`config.mk`:
```
export PLATFORM = ihp-sg13g2
export DESIGN_NAME = ai_move_gen
export DESIGN_NICKNAME = d
export VERILOG_FILES = /design/src/rtl/ai_move_gen.sv
export SDC_FILE = /design/constraint.sdc
export NUM_CORES = 1
export LEC_CHECK = 0
export ABC_AREA = 0
export BUFFER_PORTS_ARGS = -buffer_cell sg13g2_buf_2
export CAP_MARGIN = 25
export CORE_ASPECT_RATIO = 0.5
export CORE_MARGIN = 22
export CORE_UTILIZATION = 30
export DETAILED_ROUTE_END_ITERATION = 7
export GPL_ROUTABILITY_DRIVEN = 0
export SYNTH_ARGS = -nofsm -noshare
export SYNTH_HDL_FRONTEND = slang
export SYNTH_SLANG_ARGS = --single-unit
```
`constraint.sdc`:
```
create_clock -name clk -period 4 [get_ports clk]
set_clock_uncertainty 0.1 [all_clocks]
set_input_delay 0.6 -clock clk [delete_from_list [all_inputs] [get_ports clk]]
set_output_delay 0.6 -clock clk [all_outputs]
set_load 0.005 [all_outputs]
```
`src/rtl/ai_move_gen.sv`:
```
// Tic-tac-toe move picker: win, then block, then preferred empty cell, one check per cycle.
// Move appears 1..25 cycles after start and is held until move_ready; start is ignored while busy.
module ai_move_gen #(
    parameter logic [1:0] AI_MARK = 2'b01
) (
    input  logic        clk,
    input  logic        reset,
    input  logic        start,
    input  logic [17:0] registers,
    input  logic        move_ready,
    output logic        move_valid,
    output logic [1:0]  xoro,
    output logic [1:0]  row,
    output logic [1:0]  col,
    output logic        busy,
    output logic        nomove
);

    localparam logic [1:0] OPP_MARK = {AI_MARK[0], AI_MARK[1]};

    typedef enum logic [2:0] {
        S_IDLE,
        S_WIN,
        S_BLOCK,
        S_PREF,
        S_PRESENT,
        S_FULL
    } state_t;

    state_t      state_q;
    logic [17:0] snap_q;
    logic [3:0]  idx_q;
    logic        move_valid_q;
    logic [1:0]  xoro_q;
    logic [1:0]  row_q;
    logic [1:0]  col_q;
    logic        busy_q;
    logic        nomove_q;

    logic [3:0]  cell_a, cell_b, cell_c;
    logic [1:0]  code_a, code_b, code_c;
    logic [1:0]  scan_mark;
    logic        line_hit;
    logic [3:0]  line_tgt;
    logic [3:0]  pref_cell;
    logic        pref_hit;

    function automatic logic [1:0] cell_code(input logic [17:0] b, input logic [3:0] k);
        return b[{k, 1'b0} +: 2];
    endfunction

    function automatic logic [3:0] cell_to_rc(input logic [3:0] k);
        case (k)
            4'd0:    return {2'd0, 2'd0};
            4'd1:    return {2'd0, 2'd1};
            4'd2:    return {2'd0, 2'd2};
            4'd3:    return {2'd1, 2'd0};
            4'd4:    return {2'd1, 2'd1};
            4'd5:    return {2'd1, 2'd2};
            4'd6:    return {2'd2, 2'd0};
            4'd7:    return {2'd2, 2'd1};
            4'd8:    return {2'd2, 2'd2};
            default: return {2'd0, 2'd0};
        endcase
    endfunction

    // Lines L0..L7: rows, columns, main diagonal, anti-diagonal.
    always_comb begin
        cell_a = 4'd0;
        cell_b = 4'd1;
        cell_c = 4'd2;
        case (idx_q[2:0])
            3'd0: begin cell_a = 4'd0; cell_b = 4'd1; cell_c = 4'd2; end
            3'd1: begin cell_a = 4'd3; cell_b = 4'd4; cell_c = 4'd5; end
            3'd2: begin cell_a = 4'd6; cell_b = 4'd7; cell_c = 4'd8; end
            3'd3: begin cell_a = 4'd0; cell_b = 4'd3; cell_c = 4'd6; end
            3'd4: begin cell_a = 4'd1; cell_b = 4'd4; cell_c = 4'd7; end
            3'd5: begin cell_a = 4'd2; cell_b = 4'd5; cell_c = 4'd8; end
            3'd6: begin cell_a = 4'd0; cell_b = 4'd4; cell_c = 4'd8; end
            default: begin cell_a = 4'd2; cell_b = 4'd4; cell_c = 4'd6; end
        endcase
    end

    // Exact code compares keep 11 from ever counting as either mark.
    always_comb begin
        scan_mark = (state_q == S_BLOCK) ? OPP_MARK : AI_MARK;
        code_a    = cell_code(snap_q, cell_a);
        code_b    = cell_code(snap_q, cell_b);
        code_c    = cell_code(snap_q, cell_c);
        line_hit  = 1'b0;
        line_tgt  = cell_a;
        if (code_a == scan_mark && code_b == scan_mark && code_c == 2'b00) begin
            line_hit = 1'b1;
            line_tgt = cell_c;
        end else if (code_a == scan_mark && code_c == scan_mark && code_b == 2'b00) begin
            line_hit = 1'b1;
            line_tgt = cell_b;
        end else if (code_b == scan_mark && code_c == scan_mark && code_a == 2'b00) begin
            line_hit = 1'b1;
            line_tgt = cell_a;
        end
    end

    // Preference order: centre, corners, edges.
    always_comb begin
        pref_cell = 4'd0;
        case (idx_q)
            4'd0:    pref_cell = 4'd4;
            4'd1:    pref_cell = 4'd0;
            4'd2:    pref_cell = 4'd2;
            4'd3:    pref_cell = 4'd6;
            4'd4:    pref_cell = 4'd8;
            4'd5:    pref_cell = 4'd1;
            4'd6:    pref_cell = 4'd3;
            4'd7:    pref_cell = 4'd5;
            4'd8:    pref_cell = 4'd7;
            default: pref_cell = 4'd0;
        endcase
        pref_hit = (idx_q <= 4'd8) && (cell_code(snap_q, pref_cell) == 2'b00);
    end

    always_ff @(posedge clk or negedge reset) begin
        if (!reset) begin
            state_q      <= S_IDLE;
            snap_q       <= '0;
            idx_q        <= '0;
            move_valid_q <= 1'b0;
            xoro_q       <= 2'b00;
            row_q        <= 2'b00;
            col_q        <= 2'b00;
            busy_q       <= 1'b0;
            nomove_q     <= 1'b0;
        end else begin
            case (state_q)
                S_IDLE: begin
                    if (start) begin
                        snap_q  <= registers;
                        idx_q   <= 4'd0;
                        busy_q  <= 1'b1;
                        state_q <= S_WIN;
                    end
                end
                S_WIN, S_BLOCK: begin
                    if (line_hit) begin
                        {row_q, col_q} <= cell_to_rc(line_tgt);
                        move_valid_q   <= 1'b1;
                        xoro_q         <= AI_MARK;
                        state_q        <= S_PRESENT;
                    end else if (idx_q == 4'd7) begin
                        idx_q   <= 4'd0;
                        state_q <= (state_q == S_WIN) ? S_BLOCK : S_PREF;
                    end else begin
                        idx_q <= idx_q + 4'd1;
                    end
                end
                S_PREF: begin
                    // Index 9 is the cycle that concludes every cell was occupied.
                    if (pref_hit) begin
                        {row_q, col_q} <= cell_to_rc(pref_cell);
                        move_valid_q   <= 1'b1;
                        xoro_q         <= AI_MARK;
                        state_q        <= S_PRESENT;
                    end else if (idx_q >= 4'd9) begin
                        nomove_q <= 1'b1;
                        state_q  <= S_FULL;
                    end else begin
                        idx_q <= idx_q + 4'd1;
                    end
                end
                S_PRESENT: begin
                    if (move_ready) begin
                        move_valid_q <= 1'b0;
                        xoro_q       <= 2'b00;
                        busy_q       <= 1'b0;
                        state_q      <= S_IDLE;
                    end
                end
                S_FULL: begin
                    nomove_q <= 1'b0;
                    busy_q   <= 1'b0;
                    state_q  <= S_IDLE;
                end
                default: begin
                    move_valid_q <= 1'b0;
                    xoro_q       <= 2'b00;
                    busy_q       <= 1'b0;
                    nomove_q     <= 1'b0;
                    state_q      <= S_IDLE;
                end
            endcase
        end
    end

    assign move_valid = move_valid_q;
    assign xoro       = xoro_q;
    assign row        = row_q;
    assign col        = col_q;
    assign busy       = busy_q;
    assign nomove     = nomove_q;

endmodule

```
==> metrics.md, run 1 <==
| Metric | Value |
|---|---|
| Post-Layout Cell Count | `336` |
| FMAX | `0.350 GHz` |
| # rows | `22` |
| Critical Path Start Type | `flop` |
| Reg2reg start | `idx_q[2]` |
| Synth top area cells | `dfrbpq_1, mux2_1, o21ai_1` |
| Status | `finished, final reports clean` |
| Final Cycle Share | `0.713` |
| Share of the synthesized area in the top cell type | `0.348` |
| CP Data Arrival Time | `2810 ps` |
| ANT nets after route | `0` |
| Syn_nets | `318` |
| Root buf cell | `buf_8` |
| Wire length per cell | `27.4 um` |
| Crit path time final | `2850 ps` |
| VDD IR-drop max | `0.00347 V` |
| Worst-Margin Slew | `421 ps` |
| Synth-to-Final Area Change | `8.63%` |
| Register area | `0.00157 mm^2` |
| Clock sink count | `32` |
| Critical path peak fanout | `8` |
| Final slew viol count | `0` |
| TNS Setup | `0 ps` |
| Synth Area per Inst | `15.2 um^2` |
| Worst Hold Class | `flop to flop` |
| Reg2Reg Depth | `12` |
| GR Overflow Total | `0` |
| Share of layout cells above drive strength 1 | `0.149` |
| Multi-input gate area | `0.00261 mm^2` |
| Hold depth | `2` |
| Vias | `2,274` |
| Port bufs | `29` |
| Unrepaired setup endpoints after global routing | `no` |
| Clock Path Buffers | `2` |
| Most instantiated cells after synthesis | `mux2_1, dfrbpq_1, o21ai_1` |
| HP Start | `nomove` |
| Number of placed instances with taps included | `327` |
| Global-route wire length before repair | `14.6 mm` |
| Main synth FF type | `dfrbpq_1` |
| DR iter-0 viols | `129` |
| Area leader, netlist | `dfrbpq_1` |
| Synthesized area | `0.00450 mm^2` |
| Max-cap viol count | `0` |
| Top-count cell post-synth | `mux2_1` |
| Worst-path clk slew | `30 ps` |
| Initial antenna violation count | `0` |
| Power Density | `407 mW/mm^2` |
| Clock Latency Late Sink | `170 ps` |
| Seq/Total Area, Yosys | `0.348` |
| Worst setup margin | `1150 ps` |
| Mapped Cells | `296` |
| Endpoints failing setup | `0` |
| CP endpoint kind | `flop` |
| # fillers | `949` |
| Hold buffer count at CTS | `0` |
| Num ports | `31` |
| Die X | `217 um` |
| Largest net degree at the start of global routing | `9` |
| Dpl ws | `1160 ps` |
| Die area | `0.0284 mm^2` |
| Total GRT Usage | `0.0437` |
| Max H-tree Level | `3` |
| Yosys warnings | `1` |
| # Taps | `0` |
| Antenna cell count | `0` |
| Final core occ | `0.340` |
| Setup Fix Bufs, Post-CTS | `0` |
| Starting density of the core | `0.313` |
| Rel. slew slack | `0.832` |
| DRT Pass-1 Iters | `4` |
| Lkg Pwr | `616 nW` |
| Die Ht | `131 um` |
| CP Data Required Time | `3950 ps` |
| Final HPWL DP | `7.37 mm` |
| CTS resizes | `0` |
| Max-fanout violation count | `0` |
| Setup CP Type | `flop to flop` |
| Core box area | `0.0144 mm^2` |
| Post-route DRC violation count | `0` |
| Drt via density | `6.77` |
| Final nets | `360` |
| Reg-to-reg slack, setup | `1150 ps` |
| TritonCTS Buffers | `9` |
| Fin. Hold Viols | `0` |
| Cell variety after synth | `37` |
| CTS tree | `built` |
| #FFs+latches synth | `32` |
| WHS Endpoint | `nomove` |
| Routed WL | `9.21 mm` |
| Reg-to-Reg End | `row[0]` |
| Number of global-route vias before repair | `2,357` |
[kinds of logic after synthesis]
logic type             Yosys count  share of synthesized area
multiplexers                    37                      0.158
other                            1                    0.00161
XOR/XNOR                         4                     0.0129
buffers and inverters           32                     0.0701
AO/OA/AOI/OAI                   73                      0.163
flip-flops                      32                      0.348
AND/OR/NAND/NOR                117                      0.246
[layer usage]
| layer | share of wire | wire [um] | global-route usage | vias to the layer above |
|---|---|---|---|---|
| Metal5 | 0.0024 | 22 | 0.000363 | - |
| Metal1 | - | - | - | 1165 |
| Metal2 | 0.50 | 4620 | 0.104 | 1050 |
| Metal3 | 0.46 | 4240 | 0.0727 | 57 |
| Metal4 | 0.036 | 336 | 0.00109 | 2 |
[critical path: stages, from the launching register on]
cell,delay [ps]
dfrbpq_1,230
buf_1,160
buf_1,200
buf_1,220
mux2_1,150
nor2_1,40
nor4_2,320
xnor2_1,140
nor4_2,260
or3_1,200
nand2_2,90
a221oi_1,380
mux2_1,240
[power breakdown]
group	total [W]	internal (W)	switching, W
Combinational	0.000988	0.000454	0.000534
Clock	0.000254	0.000165	0.0000891
Sequential	0.000749	0.000644	0.000105
[cell type report]
cell class | count | share of cell area
Timing Repair Buffer | 51 | 0.0865
Inverter | 12 | 0.0141
Clock buffer | 9 | 0.0434
Sequential cell | 32 | 0.321
Tie cell | 1 | 0.00148
Multi-Input combinational cell | 231 | 0.534
[cells in the final DEF (no fill, tap or decap), types with 4 or more instances in the layout]
cell | netlist | routed
mux2_1 | 35 | 35
dfrbpq_1 | 32 | 32
o21ai_1 | 29 | 29
buf_2 | 1 | 29
a21oi_1 | 23 | 23
nor2_1 | 22 | 22
buf_1 | 15 | 22
nand2_1 | 20 | 20
nand2b_1 | 13 | 13
nor3_1 | 13 | 13
inv_1 | 10 | 10
a21o_1 | 9 | 9
buf_8 | 1 | 9
nand3_1 | 7 | 7
a22oi_1 | 7 | 7
or4_1 | 6 | 6
nand3b_1 | 5 | 5
a221oi_1 | 5 | 5
nor2b_1 | 5 | 5
and2_1 | 4 | 4
or2_1 | 4 | 4
nand4_1 | 4 | 4
[state kept, by name (all words and copies together), names as in the netlist]
register / cells
xoro: 1
row: 2
nomove: 1
snap_q: 18
idx_q: 4
state_q: 3
col: 2
busy: 1
[per-stage QoR]
stage / cell area, um^2 / total power [W] / hold slack, ps
global route: 4890 / 0.00212 / 227
CTS: 4890 / 0.00198 / 216
detailed placement: 4680 / 0.00173 / 209
global placement: 4680 / 0.00172 / 195
finish: 4890 / 0.00199 / 207
floorplan: 4500 / 0.00152 / 180
[how the worst max path moves through the flow]
stage               endpoint  slack [ps]  depth (start not counted)  startpoint
floorplan             col[0]        1990                         12    idx_q[2]
global placement      col[1]        1290                         12    idx_q[2]
detailed placement    row[0]        1160                         12    idx_q[2]
CTS                   row[0]        1180                         12    idx_q[2]
global route          row[1]         970                         12    idx_q[2]
finish                row[0]        1150                         12    idx_q[2]
Power figures use the tool's default switching activity.
==> inputs of run 2 (changes only) <==
- clock period: 4 -> 2.4 ns (I/O delays scaled with it)
==> metrics.md, run 2 (same netlist as run 1, synthesis figures left out) <==
| Metric | Value |
|---|---|
| Number of flip-flops under the largest register name | `18` |
| Core box area | `0.0144 mm^2` |
| Post-route DRC violation count | `0` |
| TNS Setup | `0 ps` |
| CP cell instances | `buf_2 -> mux2_1 -> mux4_1 -> nand2b_1 -> nor4_2 -> or3_1 -> nand2_2 -> a221oi_1 -> buf_2 -> mux2_1` |
| Clock Path Buffers | `2` |
| Max-fanout violation count | `0` |
| CP max stage delay | `290 ps` |
| Antenna cell count | `0` |
| # rows | `22` |
| Endpoints failing setup | `0` |
| DRT Pass-1 Iters | `4` |
| Multi-input gate area | `0.00261 mm^2` |
| Setup CP Type | `flop to flop` |
| Power Density | `676 mW/mm^2` |
| Max H-tree Level | `3` |
| ANT nets after route | `0` |
| Vias | `2,266` |
| VDD IR-drop max | `0.00752 V` |
| Port bufs | `29` |
| Fin. Hold Viols | `0` |
| GR Overflow Total | `0` |
| CTS tree | `built` |
| Worst Hold Class | `flop to flop` |
| Slowest cell on crit path | `mux4_1` |
| Clock Latency Late Sink | `170 ps` |
| Root buf cell | `buf_8` |
| Die X | `217 um` |
| Largest net degree at the start of global routing | `9` |
| # Taps | `0` |
| Hold buffer count at CTS | `0` |
| CP Data Arrival Time | `2150 ps` |
| Worst-Margin Slew | `544 ps` |
| Routed WL | `9.11 mm` |
| Critical Path Start Type | `flop` |
| Status | `finished, final reports clean` |
| Commonest non-fill, non-tap cell in the layout | `mux2_1` |
| Rel. slew slack | `0.783` |
| Starting density of the core | `0.313` |
| Die Ht | `131 um` |
| Final hold slack | `203 ps` |
| Max-cap viol count | `0` |
| Reg2Reg Depth | `10` |
| FMAX | `0.454 GHz` |
| Final Cycle Share | `0.919` |
| DR iter-0 viols | `102` |
| Initial antenna violation count | `0` |
| Num ports | `31` |
| Clock sink count | `32` |
| # fillers | `942` |
| Lkg Pwr | `607 nW` |
| Critical path peak fanout | `8` |
| CP endpoint kind | `flop` |
| Synth-to-Final Area Change | `11.1%` |
| Register area | `0.00157 mm^2` |
| Share of layout cells above drive strength 1 | `0.157` |
| Hold depth | `2` |
| Post-Layout Inst Area | `0.00500 mm^2` |
| Total GRT Usage | `0.0431` |
| Drt via density | `6.47` |
| Worst-path clk slew | `20 ps` |
| Wire length per cell | `26.0 um` |
| Post-DP Area | `0.00475 mm^2` |
| Die area | `0.0284 mm^2` |
| CP Data Required Time | `2350 ps` |
| Global-route wire length before repair | `14.3 mm` |
| Top Registers | `snap_q: 18 flops, idx_q: 4 flops, state_q: 3 flops` |
| Most frequent cells in the layout | `mux2_1, buf_2, dfrbpq_1` |
| Final slew viol count | `0` |
| Final nets | `374` |
| Final HPWL DP | `7.20 mm` |
| TritonCTS Buffers | `9` |
| Largest reg by FF count | `snap_q` |
| Number of global-route vias before repair | `2,327` |
| Unrepaired setup endpoints after global routing | `no` |
| Crit path time final | `2200 ps` |
run 2: cell count changes in the layout (fill, tap and decap cells not counted), sizes merged:
cell,before,now
buf,60,74
run 2: metrics by stage:
stage / total power, W / std cells / utilization / setup slack (ps)
2_1_floorplan: 0.00254 / 296 / - / 387
3_3_place_gp: 0.00291 / 336 / 0.330 / 148
3_5_place_dp: 0.00290 / 336 / 0.330 / 81.4
4_1_cts: 0.00333 / 345 / 0.345 / 87.6
5_1_grt: 0.00359 / 350 / 0.348 / 50.5
6_report: 0.00338 / 350 / 0.348 / 195
run 2: cell type report:
class,count,share of cell area
clock buffer,9,0.0425
multi-input combinational,231,0.522
sequential,32,0.313
tie,1,0.00145
inverter,12,0.0138
timing repair buffer,65,0.107
run 2: worst paths after layout:
path / startpoint / endpoint / slack, ps
min in group asynchronous: reset / snap_q[5] / 290
setup reg to reg: idx_q[2] / col[1] / 200
setup / recovery: idx_q[2] / col[1] / 200
hold / removal: busy / busy / 200
max in group asynchronous: reset / state_q[2] / 1330
hold reg to reg: busy / busy / 200
run 2: power breakdown:
part           internal (W)  switching [W]
logic              0.000810       0.000888
clock network      0.000274       0.000148
registers           0.00107       0.000184
total               0.00216        0.00122
run 2: per-layer routing:
layer	track usage	wire length [um]
Metal4	0	192
Metal2	0.0990	4570
Metal3	0.0759	4350
Metal5	0	0
run 2: critical path, delay by kind of cell (launching register included):
kind                   cells  cell delay [ps]
AND/OR/NAND/NOR            4              620
buffers and inverters      2              330
AO/OA/AOI/OAI              1              160
flip-flops                 1              240
multiplexers               3              640
run 2: timing repair:
item	4_1_cts	5_1_grt
gates resized for setup	0	2
setup buffers	0	5
setup endpoints to repair	0	5
hold endpoints to repair	0	0
==> inputs of run 3 (changes only) <==
- GPL_TIMING_DRIVEN: not set -> 0
==> metrics.md, run 3 (same netlist as run 1, synthesis figures left out) <==
| Metric | Value |
|---|---|
| Largest net degree at the start of global routing | `9` |
| Total chip power | `0.00353 W` |
| Antenna cell count | `0` |
| Drt via density | `6.66` |
| Clock Path Buffers | `2` |
| VDD IR-drop max | `0.00630 V` |
| Wire length per cell | `27.3 um` |
| Worst setup margin | `109 ps` |
| Port bufs | `29` |
| Vias | `2,430` |
| Core box area | `0.0144 mm^2` |
| Max H-tree Level | `3` |
| Global-route wire length before repair | `15.8 mm` |
| # fillers | `925` |
| Number of flip-flops under the largest register name | `18` |
| Dpl ws | `-127 ps` |
| Num ports | `31` |
| Worst Hold Class | `flop to flop` |
| Top Registers | `snap_q: 18 flops, idx_q: 4 flops, state_q: 3 flops` |
| DR iter-0 viols | `145` |
| Status | `finished, final reports clean` |
| # rows | `22` |
| Endpoints failing setup | `0` |
| Max-cap viol count | `0` |
| Worst-Margin Slew | `325 ps` |
| Largest reg by FF count | `snap_q` |
| Final HPWL DP | `7.98 mm` |
| Critical Path Start Type | `flop` |
| Final Cycle Share | `0.955` |
| CP Data Required Time | `2350 ps` |
| Setup CP Type | `flop to flop` |
| Crit path time final | `2290 ps` |
| ANT nets after route | `0` |
| Final slew viol count | `0` |
| Rel. slew slack | `0.870` |
| Total GRT Usage | `0.0479` |
| Worst-path clk slew | `30 ps` |
| Root buf cell | `buf_8` |
| GR Overflow Total | `0` |
| Number of global-route vias before repair | `2,443` |
| Routed WL | `9.98 mm` |
| Starting density of the core | `0.313` |
| CTS tree | `built` |
| Most frequent cells in the layout | `buf_1, mux2_1, buf_2` |
| Power Density | `673 mW/mm^2` |
| Clock Latency Late Sink | `170 ps` |
| Die Ht | `131 um` |
| Max-fanout violation count | `0` |
| Final nets | `389` |
| Initial antenna violation count | `0` |
| CP endpoint kind | `flop` |
| Critical path peak fanout | `8` |
| Share of layout cells above drive strength 1 | `0.175` |
| TritonCTS Buffers | `9` |
| Post-route DRC violation count | `0` |
| Hold buffer count at CTS | `0` |
| Final hold slack | `202 ps` |
| Commonest non-fill, non-tap cell in the layout | `buf_1` |
| FMAX | `0.436 GHz` |
| Die area | `0.0284 mm^2` |
| # Taps | `0` |
| CP Data Arrival Time | `2240 ps` |
| Fin. Hold Viols | `0` |
| DRT Pass-1 Iters | `4` |
| Lkg Pwr | `600 nW` |
| Die X | `217 um` |
| Clock sink count | `32` |
| Synth-to-Final Area Change | `16.4%` |
-- run 3: cell type report --
type,count,area (um^2),area share
tie,1,7.26,0.00139
clock buffer,9,212,0.0405
sequential,32,1570,0.299
multi-input combinational,231,2620,0.500
buffer,20,247,0.0471
inverter,12,72.6,0.0139
timing repair buffer,60,512,0.0976
-- run 3: metal layers --
metal,up-vias,global-route usage,wire length [um]
Metal1,1224,-,-
Metal2,1133,0.115,4830
Metal3,71,0.0803,4750
Metal4,2,0,394
Metal5,-,0,6
-- run 3: stage by stage --
| stage | area, um^2 | TNS, ps | util | cells |
|---|---|---|---|---|
| 3_3_place_gp | 4760 | 0 | 0.332 | 325 |
| 5_1_grt | 5240 | -44.5 | 0.365 | 365 |
| 2_1_floorplan | 4500 | 0 | - | 296 |
| 4_1_cts | 5180 | 0 | 0.360 | 361 |
| 3_5_place_dp | 4920 | -610 | 0.342 | 346 |
| 6_report | 5240 | 0 | 0.365 | 365 |
-- run 3: what timing repair did --
| action | in CTS | in global routing |
|---|---|---|
| setup buffers | 6 | 4 |
| gates resized for setup | 0 | 10 |
| endpoints found under the setup margin | 8 | 9 |
| pin swaps | 3 | 8 |
-- run 3: worst max-delay path, cell delays in order, from the launching register on --
cell	delay, ps
dfrbpq_1	210
buf_16	100
buf_16	60
buf_4	110
mux2_1	180
mux4_1	290
buf_1	120
xor2_1	110
nor4_2	130
or3_1	160
nand2_2	90
a221oi_1	180
buf_2	160
mux2_1	170
-- run 3: final timing paths --
check                      cells after the start  slack, ps      from         to
setup / recovery                              13        110  idx_q[2]     col[0]
hold / removal                                 2        200    nomove     nomove
min in group asynchronous                      3        570     reset  snap_q[1]
setup reg to reg                              13        110  idx_q[2]     col[0]
max in group asynchronous                      4       1190     reset  snap_q[3]
hold reg to reg                                2        200    nomove     nomove
-- run 3: power breakdown --
| group | internal, W | total, W | switching (W) |
|---|---|---|---|
| Clock | 0.000274 | 0.000423 | 0.000148 |
| Combinational | 0.000897 | 0.00185 | 0.000956 |
| Sequential | 0.00107 | 0.00125 | 0.000177 |
